--- src/rtl/game_pkg.sv ---
// Shared types and default timing constants for the game flow controller.
package game_pkg;

    localparam int STATE_W                   = 3;
    localparam int DEFAULT_COUNTDOWN_SECONDS = 3;
    localparam int DEFAULT_GAME_SECONDS      = 180;

    typedef enum logic [STATE_W-1:0] {
        IDLE      = 3'd0,
        COUNTDOWN = 3'd1,
        RUN       = 3'd2,
        PAUSE     = 3'd3,
        GAMEOVER  = 3'd4
    } state_t;

endpackage

--- src/rtl/button_edge.sv ---
// Two-flop synchroniser for a raw button followed by a one-cycle rising-edge pulse.
module button_edge (
    input  logic clk,
    input  logic rst_n,
    input  logic raw,
    output logic pulse
);

    logic [1:0] sync;
    logic       prev;

    // NOTE: sequential state uses non-blocking assignments so every flop samples pre-edge values.
    always_ff @(posedge clk or negedge rst_n) begin
        if (!rst_n) begin
            sync <= 2'b00;
            prev <= 1'b0;
        end else begin
            sync <= {sync[0], raw};
            prev <= sync[1];
        end
    end

    assign pulse = sync[1] && !prev;

endmodule

--- src/rtl/game_flow_controller.sv ---
// Game sequencer: start countdown, run/pause, end-of-game detection and
// one-grant-per-second arbitration of player abilities.
module game_flow_controller
    import game_pkg::*;
#(
    parameter int COUNTDOWN_SECONDS = DEFAULT_COUNTDOWN_SECONDS,
    parameter int GAME_SECONDS      = DEFAULT_GAME_SECONDS
) (
    input  logic               CLOCK_50,
    input  logic               resetN,
    input  logic               tick_1s,
    input  logic               start_btn,
    input  logic               pause_btn,
    input  logic               player_caught,
    input  logic               req_blackout,
    input  logic               req_build,
    output logic               master_enable,
    output logic               grant_blackout,
    output logic               grant_build,
    output logic [STATE_W-1:0] state,
    output logic [3:0]         countdown,
    output logic [7:0]         time_left,
    output logic               game_over,
    output logic               win
);

    localparam logic [3:0] CD_INIT   = 4'(COUNTDOWN_SECONDS);
    localparam logic [7:0] TIME_INIT = 8'(GAME_SECONDS);

    state_t st;
    logic   start_edge, pause_edge;
    logic   pend_blackout, pend_build, window_open, last_blackout;

    button_edge u_start (
        .clk   (CLOCK_50),
        .rst_n (resetN),
        .raw   (start_btn),
        .pulse (start_edge)
    );

    button_edge u_pause (
        .clk   (CLOCK_50),
        .rst_n (resetN),
        .raw   (pause_btn),
        .pulse (pause_edge)
    );

    logic in_run, final_tick, stay_run, win_now, want_b, want_g, pick_b, pick_g;

    // A grant may only be issued in a RUN cycle that does not also leave RUN.
    always_comb begin
        in_run     = (st == RUN);
        final_tick = tick_1s && (time_left == 8'd1);
        stay_run   = in_run && !(player_caught || final_tick || pause_edge);
        win_now    = stay_run && (window_open || tick_1s);
        want_b     = pend_blackout || req_blackout;
        want_g     = pend_build || req_build;
        pick_b     = win_now && want_b && (!want_g || !last_blackout);
        pick_g     = win_now && want_g && !pick_b;
    end

    assign master_enable = in_run;
    assign game_over     = (st == GAMEOVER);
    assign state         = st;

    always_ff @(posedge CLOCK_50 or negedge resetN) begin
        if (!resetN) begin
            st             <= IDLE;
            countdown      <= CD_INIT;
            time_left      <= TIME_INIT;
            win            <= 1'b0;
            grant_blackout <= 1'b0;
            grant_build    <= 1'b0;
            pend_blackout  <= 1'b0;
            pend_build     <= 1'b0;
            window_open    <= 1'b0;
            last_blackout  <= 1'b0;
        end else begin
            grant_blackout <= pick_b;
            grant_build    <= pick_g;
            if (pick_b || pick_g) begin
                last_blackout <= pick_b;
            end
            pend_blackout <= stay_run && want_b && !pick_b;
            pend_build    <= stay_run && want_g && !pick_g;
            window_open   <= win_now && !(pick_b || pick_g);

            case (st)
                IDLE: begin
                    if (start_edge) begin
                        st        <= COUNTDOWN;
                        countdown <= CD_INIT;
                        time_left <= TIME_INIT;
                        win       <= 1'b0;
                    end
                end
                COUNTDOWN: begin
                    if (tick_1s) begin
                        if ((countdown == 4'd1) || (countdown == 4'd0)) begin
                            countdown <= 4'd0;
                            st        <= RUN;
                        end else begin
                            countdown <= countdown - 4'd1;
                        end
                    end
                end
                RUN: begin
                    if (player_caught) begin
                        st  <= GAMEOVER;
                        win <= 1'b0;
                    end else if (tick_1s) begin
                        time_left <= (time_left == 8'd0) ? 8'd0 : time_left - 8'd1;
                        if (final_tick) begin
                            st  <= GAMEOVER;
                            win <= 1'b1;
                        end else if (pause_edge) begin
                            st <= PAUSE;
                        end
                    end else if (pause_edge) begin
                        st <= PAUSE;
                    end
                end
                PAUSE: begin
                    if (pause_edge || start_edge) begin
                        st <= RUN;
                    end
                end
                GAMEOVER: begin
                    if (start_edge) begin
                        st        <= IDLE;
                        countdown <= CD_INIT;
                        time_left <= TIME_INIT;
                        win       <= 1'b0;
                    end
                end
                default: st <= IDLE;
            endcase
        end
    end

endmodule

--- config.mk ---
export PLATFORM = asap7
export DESIGN_NAME = game_flow_controller
export DESIGN_NICKNAME = d
export VERILOG_FILES = /design/src/rtl/game_pkg.sv /design/src/rtl/button_edge.sv /design/src/rtl/game_flow_controller.sv
export SDC_FILE = /design/constraint.sdc
export NUM_CORES = 1
export LEC_CHECK = 0
export BUFFER_PORTS_ARGS = -buffer_cell BUFx3_ASAP7_75t_R
export CORE_ASPECT_RATIO = 1.1
export CORE_MARGIN = 0.75
export CORE_UTILIZATION = 28
export CORNER = BC
export DETAILED_ROUTE_END_ITERATION = 7
export GPL_TIMING_DRIVEN = 0
export PLACE_DENSITY = 0.52
export SLEW_MARGIN = 5
export SYNTH_ARGS = -nofsm -noshare
export SYNTH_HDL_FRONTEND = slang
export SYNTH_SLANG_ARGS = --single-unit
--- constraint.sdc ---
# times in ps, capacitances in fF
create_clock -name CLOCK_50 -period 235 [get_ports CLOCK_50]
set_input_delay 23.5 -clock CLOCK_50 [delete_from_list [all_inputs] [get_ports CLOCK_50]]
set_output_delay 23.5 -clock CLOCK_50 [all_outputs]
set_load 10 [all_outputs]
==> flow_summary_export.csv, run 1 <==
group,metric,value,unit
timing,finalHoldViolations,0,
cells_and_area,syn_to_final_growth,28.7,%
synth,ys_seq_elements,28,
floorplan,ios,28,
synth,yosysSeqAreaShare,48.2,%
pwr,p_per_area,28300,nW/um^2
floorplan,die-area,107,um^2
detailed_routing,wl,412,um
hold_path,hp-class,"in -> reg",
global_routing,m2_usage,11.1,%
critical_path,regToRegStartpoint,"state[1]",
clock_tree,clkSinkCount,28,
cells_and_area,final_nets,230,
synth,synth_top_area_share,48.2,%
clock_tree,cts_htree_levels,1,
floorplan,die_h,10.8,um
detailed_routing,wl_per_cell,1.43,um
critical_path,slowest_delay,66,ps
timing,maxSlewViolCount,0,
global_routing,grt-ovfl-total,0,
placement,place.gp.congestion,0.538,
cells_and_area,layout_common_cells,"DFFASRHQNx1, TIEHIx1, INVx1, BUFx3, AO21x1",
global_routing,busiest_layer,"M2",
placement,port_buffers,27,
timing,max_freq,4.58,GHz
synth,yosysWarnings,1,
timing,setup_tns,0,ps
synth,synth_cell_types,30,
detailed_routing,route.vias.total,1584,
placement,dpl_worst_slack,31.6,ps
critical_path,path_class,"reg -> out",
detailed_routing,drc,0,
placement,place_hpwl,302,um
floorplan,row_count,34,
synth,synth_area_per_cell,0.142,um^2
clock_tree,cts-root-buf,"BUFx2",
global_routing,use_m4,1.25,%
clock_tree,clk_latency,38,ps
global_routing,m3_usage,10.0,%
critical_path,arrival,195,ps
clock_tree,cts_buffers,3,
floorplan,start_util,28.5,%
run_status,status,"finished, final reports clean",
timing,finalSetupViolations,0,
detailed_routing,drt_iter0_markers,53,
critical_path,endpoint_kind,"output pin",
synth,yosys.area_share.simple,23.9,%
global_routing,grt_max_degree,26,
clock_tree,cts_post_setup_buffers_inserted,0,
detailed_routing,vias_per_cell,5.50,
synth,synthCells,155,
synth,synthesis.area,22.0,um^2
synth,synth.area.top_cells,"DFFASRHQNx1, INVx1, AO21x1",
timing,worst_slack,16.8,ps
detailed_routing,drtPass1Iterations,4,
synth,synth_xor_area_share,0.728,%
synth,synth_adder_area_share,0,%
timing,rsz0062_at_grt,"false",
critical_path,cp_cell_sequence,"INVx3 > OR3x1 > BUFx4f > INVx6 > BUFx3",
critical_path,start_kind,"flip-flop",
critical_path,cp.required,212,ps
global_routing,grt_pass1_vias,1513,
cells_and_area,antenna_cells,0,
synth,synth_compound_area_share,18.3,%
clock_tree,cts_buffer_depth,2,
timing,fin_crit_sh,92.9,%
clock_tree,clkSlewWorstSetupHoldPaths,34,ps
clock_tree,cts_hold_buf,8,
pwr,vdd_drop_max,3.83,mV
timing,min_period,218,ps
detailed_routing,ant_nets,0,
pwr,total_leakage_power,14.2,nW
clock_tree,cts-resized-gates,0,
floorplan,die_x,9.95,um
synth,synth_comb_area_leader,"simple AND/OR/NAND/NOR gates",
timing,worst_clock_skew,3.20,ps
cells_and_area,finish.utilization,36.7,%
critical_path,crit_start,"state[2]",
cells_and_area,fill_cells,430,
pwr,power.total,0.802,mW
floorplan,core_region_area,77.3,um^2
global_routing,grt_usage,5.01,%
cells_and_area,drive_gt1_share,34.1,%
flow_run,drv_cap,0,
hold_path,hold_start,"start_btn",
critical_path,critical-path-slowest-cell,"DFFASRHQNx1",
timing,worst_pin_slew,64.9,ps
global_routing,grt_pass1_wl,680,um
synth,synth_area_leader_cell,"DFFASRHQNx1",
critical_path,path_max_fanout,7,
timing,max_slew_margin,79.7,%
clock_tree,cts_tree,"done",
[report_power, final]
group / internal [mW] / leakage, nW / switching, mW
combinational: 0.191 / 10.9 / 0.289
sequential: 0.196 / 3.16 / 0.0545
clock: 0.0177 / 0.130 / 0.0533
total: 0.405 / 14.2 / 0.396
[critical path: cells and delay by family, from the launching register on]
| family | cells | cell delay (ps) |
|---|---|---|
| buffers and inverters | 4 | 63 |
| DFF | 1 | 66 |
| and+or+nand+nor | 1 | 24 |
[through the flow]
stage	std cells	area (um^2)	hold WS, ps
finish	288	28.3	3.94
global route	288	28.3	0.754
CTS	288	28.3	1.99
detailed placement	277	27.5	23.7
global placement	277	27.5	23.7
floorplan	182	23.2	-2.29
[state kept, by name, summed over array words and instances (netlist names)]
name / flops
countdown: 4
last_blackout: 1
time_left: 8
window_open: 1
state: 3
u_pause.sync: 2
win: 1
grant_blackout: 1
pend_build: 1
u_start.prev: 1
u_start.sync: 2
grant_build: 1
u_pause.prev: 1
pend_blackout: 1
[area by class of cell]
class / count / area, um^2 / area share [%]
Clock buffer: 3 / 0.219 / 0.772
Multi-Input combinational cell: 92 / 9.46 / 33.4
Tap cell: 68 / 1.98 / 7.00
Inverter: 31 / 1.52 / 5.35
Buffer: 3 / 0.379 / 1.34
Tie cell: 28 / 1.22 / 4.32
Sequential cell: 28 / 10.6 / 37.4
Timing Repair Buffer: 35 / 2.95 / 10.4
[cell families (layout without fill, tap and decap cells)]
| kind of cell | count (synthesis) | after routing |
|---|---|---|
| other | 1 | 28 |
| buffers and inverters | 34 | 72 |
| AND/OR/NAND/NOR | 54 | 54 |
| XOR/XNOR | 1 | 1 |
| flip-flops | 28 | 28 |
| AO/OA/AOI/OAI | 37 | 37 |
[synthesized netlist by cell type]
master and number:
OR5x1 1, AND4x2 4, NOR3x1 1, AO32x1 2, OR3x1 6, NAND2x1 10, BUFx4f 2, INVx1 27
XNOR2x2 1, OAI21x1 4, INVx3 3, AOI21x1 4, BUFx6f 1, OR2x2 1, AND3x1 11, AND4x1 2
AOI221x1 1, DFFASRHQNx1 28, TIEHIx1 1, AND3x2 2, NOR2x1 6, AND2x2 8, OA211x2 3, AND5x2 1
NOR2x2 1, AO22x2 2, AOI211x1 1, AO21x1 13, INVx6 1, OA21x2 7
[final timing paths]
path	to	slack, ps	cells after the start
max	master_enable	17	5
max reg2reg	time_left[1]	27	6
min	u_start.sync[0]	4	3
min reg2reg	u_start.sync[1]	32	1
min in group asynchronous	u_start.sync[0]	10	3
max in group asynchronous	time_left[6]	182	4
[per-layer routing]
| layer | vias up | wire length, um |
|---|---|---|
| M4 | 20 | 17 |
| M5 | 0 | 14 |
| M3 | 49 | 201 |
| M6 | 0 | 0 |
| M2 | 896 | 178 |
| M1 | 619 | - |
| M7 | - | 0 |
Note: power is estimated with default switching activity, not from simulation.
==> run 2, diff against run 1 <==
==> constraint.sdc (replaced) <==
# times in ps, capacitances in fF
create_clock -name CLOCK_50 -period 235 [get_ports CLOCK_50]
set_input_delay 47 -clock CLOCK_50 [delete_from_list [all_inputs] [get_ports CLOCK_50]]
set_output_delay 47 -clock CLOCK_50 [all_outputs]
set_load 10 [all_outputs]
==> run 2 against run 1 <==
  * Register-to-register slack worse by 2 ps
  * Flip-flop and latch count stayed put
  * Worst hold slack worse by 0.14 ps
  * Power is 2.5% higher
  * Sequential share of layout area is 0.097 points higher
  * Clock skew hardly changed
  * Combinational power is 6.7% higher
  * Sequential power is 5% lower
  * Utilization is 0.094 points lower
  * Non-clock buffer count is 2 lower
  * Critical path type unchanged
  * Largest cell class unchanged
==> flow_summary_export.csv, run 2 (same netlist as run 1, synthesis figures left out) <==
group,metric,value,unit
run_status,status,"finished, final reports clean",
cells_and_area,syn_to_final_growth,28.4,%
floorplan,start_util,28.5,%
critical_path,endpoint_kind,"output pin",
pwr,vdd_drop_max,3.80,mV
critical_path,crit_start,"state[0]",
flow_run,drv_cap,0,
global_routing,grt_pass1_vias,1475,
detailed_routing,wl,398,um
detailed_routing,drc,0,
cells_and_area,drive_gt1_share,33.5,%
cells_and_area,antenna_cells,0,
global_routing,grt_max_degree,29,
floorplan,die-area,107,um^2
clock_tree,clk_latency,38,ps
global_routing,grt_usage,4.83,%
timing,max_slew_margin,78.3,%
detailed_routing,vias_per_cell,5.49,
clock_tree,clkSlewWorstSetupHoldPaths,33,ps
critical_path,slowest_delay,53,ps
timing,rsz0062_at_grt,"false",
critical_path,critical-path-slowest-cell,"DFFASRHQNx1",
critical_path,cp_cell_sequence,"INVx3 > OR3x1 > BUFx4f > INVx6 > BUFx3",
detailed_routing,drtPass1Iterations,4,
timing,max_freq,4.44,GHz
critical_path,path_depth,5,
critical_path,cp.buffers_inverters,4,
cells_and_area,finish.utilization,36.6,%
critical_path,rrSetupSlack,25,ps
timing,min_period,225,ps
critical_path,start_kind,"flip-flop",
critical_path,path_max_fanout,7,
timing,hold_ws,3.80,ps
floorplan,core_region_area,77.3,um^2
pwr,power.total,0.821,mW
timing,worst_clock_skew,3.22,ps
timing,finalSetupViolations,0,
pwr,total_leakage_power,14.3,nW
cells_and_area,layout_common_cells,"BUFx3, DFFASRHQNx1, TIEHIx1",
critical_path,arrival,178,ps
placement,place_hpwl,302,um
cells_and_area,multi_input_area,9.46,um^2
critical_path,reg2reg_depth,7,
timing,setup_tns,0,ps
timing,finalHoldViolations,0,
detailed_routing,drt_iter0_markers,54,
critical_path,endpoint,"master_enable",
clock_tree,cts_buffer_depth,2,
critical_path,regToRegStartpoint,"state[1]",
clock_tree,clkSinkCount,28,
placement,place.gp.congestion,0.538,
cells_and_area,final_nets,228,
cells_and_area,layout_commonest_cell,"BUFx3",
clock_tree,cts-root-buf,"BUFx2",
hold_path,hp-class,"in -> reg",
floorplan,die_x,9.95,um
clock_tree,cts_tree,"done",
clock_tree,cts_buffers,3,
cells_and_area,largest_reg_flops,8,
timing,worst_pin_slew,69.4,ps
floorplan,row_count,34,
cells_and_area,seqCellArea,10.6,um^2
global_routing,grt_pass1_wl,657,um
placement,port_buffers,27,
critical_path,r2r-end,"time_left[1]",
critical_path,critPathTopFamily,"buffers and inverters",
cells_and_area,largest-register,"time_left",
detailed_routing,wl_per_cell,1.39,um
detailed_routing,route.vias.total,1570,
floorplan,ios,28,
clock_tree,cts-resized-gates,0,
detailed_routing,ant_nets,0,
critical_path,cp.required,188,ps
timing,fin_crit_sh,95.7,%
timing,maxSlewViolCount,0,
critical_path,path_class,"reg -> out",
global_routing,grt-ovfl-total,0,
pwr,p_per_area,29100,nW/um^2
clock_tree,cts_htree_levels,1,
floorplan,die_h,10.8,um
cells_and_area,fill_cells,424,
## run 2: stage by stage
stage,std cells,setup WS (ps),cell area (um^2)
2_1_floorplan,182,30.6,23.2
3_3_place_gp,277,30.9,27.5
3_5_place_dp,277,31.6,27.5
4_1_cts,282,3.75,27.9
5_1_grt,286,1.02,28.3
6_report,286,9.99,28.3
## run 2: timing repair
| item | CTS | global route |
|---|---|---|
| hold buffers | 0 | 1 |
| setup buffers | 2 | 3 |
| endpoints found under the hold margin | 0 | 1 |
| pin swaps | 0 | 0 |
| gates cloned | 0 | 0 |
| endpoints found under the setup margin | 1 | 1 |
## run 2: area by class of cell
type / count / area share [%]
flip-flops and latches: 28 / 37.5
clock buffers: 3 / 0.774
tie cells: 28 / 4.33
plain buffers: 3 / 1.34
inverters: 31 / 5.36
multi-input cells: 92 / 33.5
repair buffers: 33 / 10.2
well taps: 68 / 7.01
## run 2: power by group
| part | switching [mW] | internal (mW) | total, mW |
|---|---|---|---|
| clock | 0.0522 | 0.0176 | 0.0699 |
| sequential | 0.0433 | 0.196 | 0.239 |
| combinational | 0.305 | 0.208 | 0.512 |
| total | 0.400 | 0.421 | 0.821 |
## run 2: layer usage
layer	share of wire, %	track usage (%)	vias up	routed length, um
M1	-	-	615	-
M7	0	0	-	0
M4	4.0	1.14	20	16
M5	3.3	1.91	0	13
M2	44	10.9	877	175
M3	48	9.56	58	192
M6	0	0	0	0
## run 2: worst reg2reg max path, stage delays in order, from the launching register on
cell and delay, ps:
DFFASRHQNx1 54, BUFx3 19, AND2x2 17, AND3x2 27, OR2x2 19, BUFx4f 16, AND3x1 25, AO22x2 21
## run 2: how the worst min path moves through the flow
stage	slack, ps	cells after the start	endpoint	start
6_report	4	1	u_pause.sync[0]	pause_btn
5_1_grt	0.4	1	u_pause.sync[0]	pause_btn
4_1_cts	2	1	u_pause.sync[0]	pause_btn
3_5_place_dp	31	1	u_start.sync[1]	u_start.sync[0]
3_3_place_gp	31	1	u_pause.sync[1]	u_pause.sync[0]
2_1_floorplan	21	0	countdown[0]	resetN
==> run 3, diff against run 2 <==
--- a/config.mk
+++ b/config.mk
@@ -16,4 +16,6 @@
 export SLEW_MARGIN = 5
 export SYNTH_ARGS = -nofsm -noshare
 export SYNTH_HDL_FRONTEND = slang
+export SYNTH_HIERARCHICAL = 1
+export SYNTH_MINIMUM_KEEP_SIZE = 0
 export SYNTH_SLANG_ARGS = --single-unit
==> run 3 against run 2 <==
  * Clock skew rose by 0.63 ps
  * Setup slack improved by 0.94 ps
  * Non-clock buffer count did not move
  * Critical path depth fell by 1
  * Utilization fell by 0.18 points
  * Synthesized cell count rose by 3.9%
  * Die area rose by 2.5%
  * Register-to-register slack improved by 16 ps
  * Final cell count fell by 0.35%
  * Worst hold slack got worse by 0.54 ps
==> flow_summary_export.csv, run 3 <==
group,metric,value,unit
synth,yosysSeqAreaShare,46.8,%
timing,finalSetupViolations,0,
synth,synth_area_per_cell,0.141,um^2
global_routing,grt_pass1_wl,661,um
cells_and_area,multi_input_area,9.56,um^2
clock_tree,clkSinkCount,28,
clock_tree,cts-root-buf,"BUFx2",
synth,yosysWarnings,34,
timing,maxSlewViolCount,0,
timing,worst_clock_skew,3.85,ps
floorplan,die_x,10.1,um
global_routing,grt_pass1_vias,1494,
clock_tree,cts_hold_buf,0,
timing,max_slew_margin,78.5,%
clock_tree,cts_post_setup_buffers_inserted,0,
synth,synth_area_leader_cell,"DFFASRHQNx1",
detailed_routing,wl,397,um
cells_and_area,drive_gt1_share,31.8,%
detailed_routing,drc,0,
critical_path,cp.buffers_inverters,3,
cells_and_area,fill_cells,399,
floorplan,start_util,28.9,%
clock_tree,cts_buffer_depth,2,
floorplan,core_region_area,78.3,um^2
timing,min_period,224,ps
clock_tree,cts_buffers,3,
cells_and_area,antenna_cells,0,
floorplan,die-area,110,um^2
global_routing,grt_usage,4.63,%
run_status,status,"finished, final reports clean",
synth,synth.area.top_cells,"DFFASRHQNx1, AND3x1, AO21x1",
critical_path,arrival,177,ps
synth,synth_cell_types,30,
cells_and_area,largest-register,"time_left",
cells_and_area,largest_reg_flops,8,
global_routing,busiest_layer,"M2",
critical_path,path_max_fanout,10,
global_routing,grt_max_degree,29,
timing,rsz0062_at_grt,"false",
critical_path,cp_cell_sequence,"BUFx3 > AND3x1 > BUFx3 > BUFx3",
synth,synthesis.area,22.7,um^2
clock_tree,cts_htree_levels,1,
synth,ys_seq_elements,28,
critical_path,crit_top_cell,"BUFx3",
floorplan,ios,28,
synth,yosys-top-cells-count,"DFFASRHQNx1, INVx1, AND3x1, AO21x1, NAND2x1",
hold_path,hp-class,"in -> reg",
placement,port_buffers,27,
critical_path,critPathTopFamily,"buffers and inverters",
detailed_routing,drt_iter0_markers,24,
synth,synthCells,161,
pwr,p_per_area,28600,nW/um^2
critical_path,path_class,"reg -> out",
timing,fin_crit_sh,95.3,%
critical_path,cp.required,188,ps
global_routing,grt-ovfl-total,0,
timing,worst_pin_slew,68.8,ps
pwr,vdd_drop_max,5.09,mV
synth,ys.flop_type,"DFFASRHQNx1",
global_routing,use_m4,1.46,%
clock_tree,clkSlewWorstSetupHoldPaths,34,ps
synth,synthArstFlopShare,100,%
critical_path,critical-path-slowest-cell,"DFFASRHQNx1",
cells_and_area,layout_commonest_cell,"BUFx3",
floorplan,row_count,34,
clock_tree,clk_latency,38,ps
synth,synth.most_common_cell,"DFFASRHQNx1",
cells_and_area,layout_common_cells,"BUFx3, DFFASRHQNx1, TIEHIx1",
critical_path,start_kind,"flip-flop",
cells_and_area,final_nets,226,
critical_path,endpoint_kind,"output pin",
detailed_routing,ant_nets,0,
cells_and_area,seqCellArea,10.6,um^2
clock_tree,cts-resized-gates,0,
floorplan,die_h,10.9,um
detailed_routing,wl_per_cell,1.39,um
detailed_routing,vias_per_cell,5.42,
synth,synth_top_area_share,46.8,%
timing,setup_tns,0,ps
detailed_routing,drtPass1Iterations,2,
global_routing,m3_usage,8.96,%
detailed_routing,route.vias.total,1544,
timing,max_freq,4.46,GHz
placement,placed_cells,281,
pwr,total_leakage_power,14.8,nW
global_routing,m2_usage,10.7,%
timing,finalHoldViolations,0,
flow_run,drv_cap,0,
placement,place_hpwl,304,um
placement,place.gp.congestion,0.535,
cells_and_area,finalNonFillerCells,285,
pwr,power.total,0.816,mW
clock_tree,cts_tree,"done",
cells_and_area,syn_to_final_growth,25.7,%
critical_path,slowest_delay,52,ps
run 3: cell count changes in the layout (fill, tap and decap cells not counted), sizes merged, moves of 3 or more:
cell | previous run | this run
INV | 31 | 28
NOR2 | 7 | 2
OA21 | 7 | 10
OR3 | 6 | 3
OR4 | 0 | 3
run 3: kinds of logic after synthesis:
family | count (synthesis) | share of synthesized area [%]
and+or+nand+nor | 52 | 22.5
AOI/OAI and AO/OA | 38 | 17.6
buffers and inverters | 37 | 10.4
DFF | 28 | 46.8
xor gates and xnor gates | 3 | 2.12
other | 3 | 0.579
run 3: power breakdown:
group,total (mW),switching (mW),internal (mW)
Clock,0.0901,0.0533,0.0368
Sequential,0.224,0.0317,0.193
Combinational,0.502,0.300,0.202
run 3: final cells by class:
class / count / area share [%]
Inverter: 28 / 5.02
Tap cell: 68 / 6.96
Tie cell: 28 / 4.30
Buffer: 9 / 3.22
Clock buffer: 4 / 1.38
Sequential cell: 28 / 37.3
Timing Repair Buffer: 27 / 8.29
Multi-Input combinational cell: 93 / 33.6
run 3: worst reg2reg max path, stage by stage, from the launching register on:
cell and delay, ps:
DFFASRHQNx1 47, BUFx6f 18, INVx6 7, OR3x2 31, OA211x2 26, BUFx6f 15, OA211x2 28, AOI21x1 9
run 3: through the flow:
stage                     worst slack, ps  hold slack, ps  util (%)  cell area (um^2)
final                                10.9            3.26      36.4              28.5
after global routing                 4.34           0.616      36.4              28.5
after CTS                            9.56            2.00      36.4              28.5
after detailed placement             46.2            31.4      35.9              28.1
after global placement               46.4            30.9      35.9              28.1
after floorplan                      38.9            21.2         -              23.8
run 3: final timing paths:
kind                                  from               to  slack [ps]  cells after the start
setup / recovery                  state[0]    master_enable          11                      4
hold / removal                   start_btn  u_start/sync[0]           3                      1
setup reg to reg                  state[1]     countdown[0]          41                      7
hold reg to reg            u_pause/sync[0]  u_pause/sync[1]          32                      1
max in group asynchronous           resetN     time_left[7]         186                      1
min in group asynchronous           resetN     countdown[2]          10                      1
run 3: layer usage:
metal	routed length (um)	share of wire [%]	vias up
M6	0	0	0
M5	12	3.0	0
M7	0	0	-
M3	191	48	57
M1	-	-	621
M2	164	41	849
M4	28	7.1	17
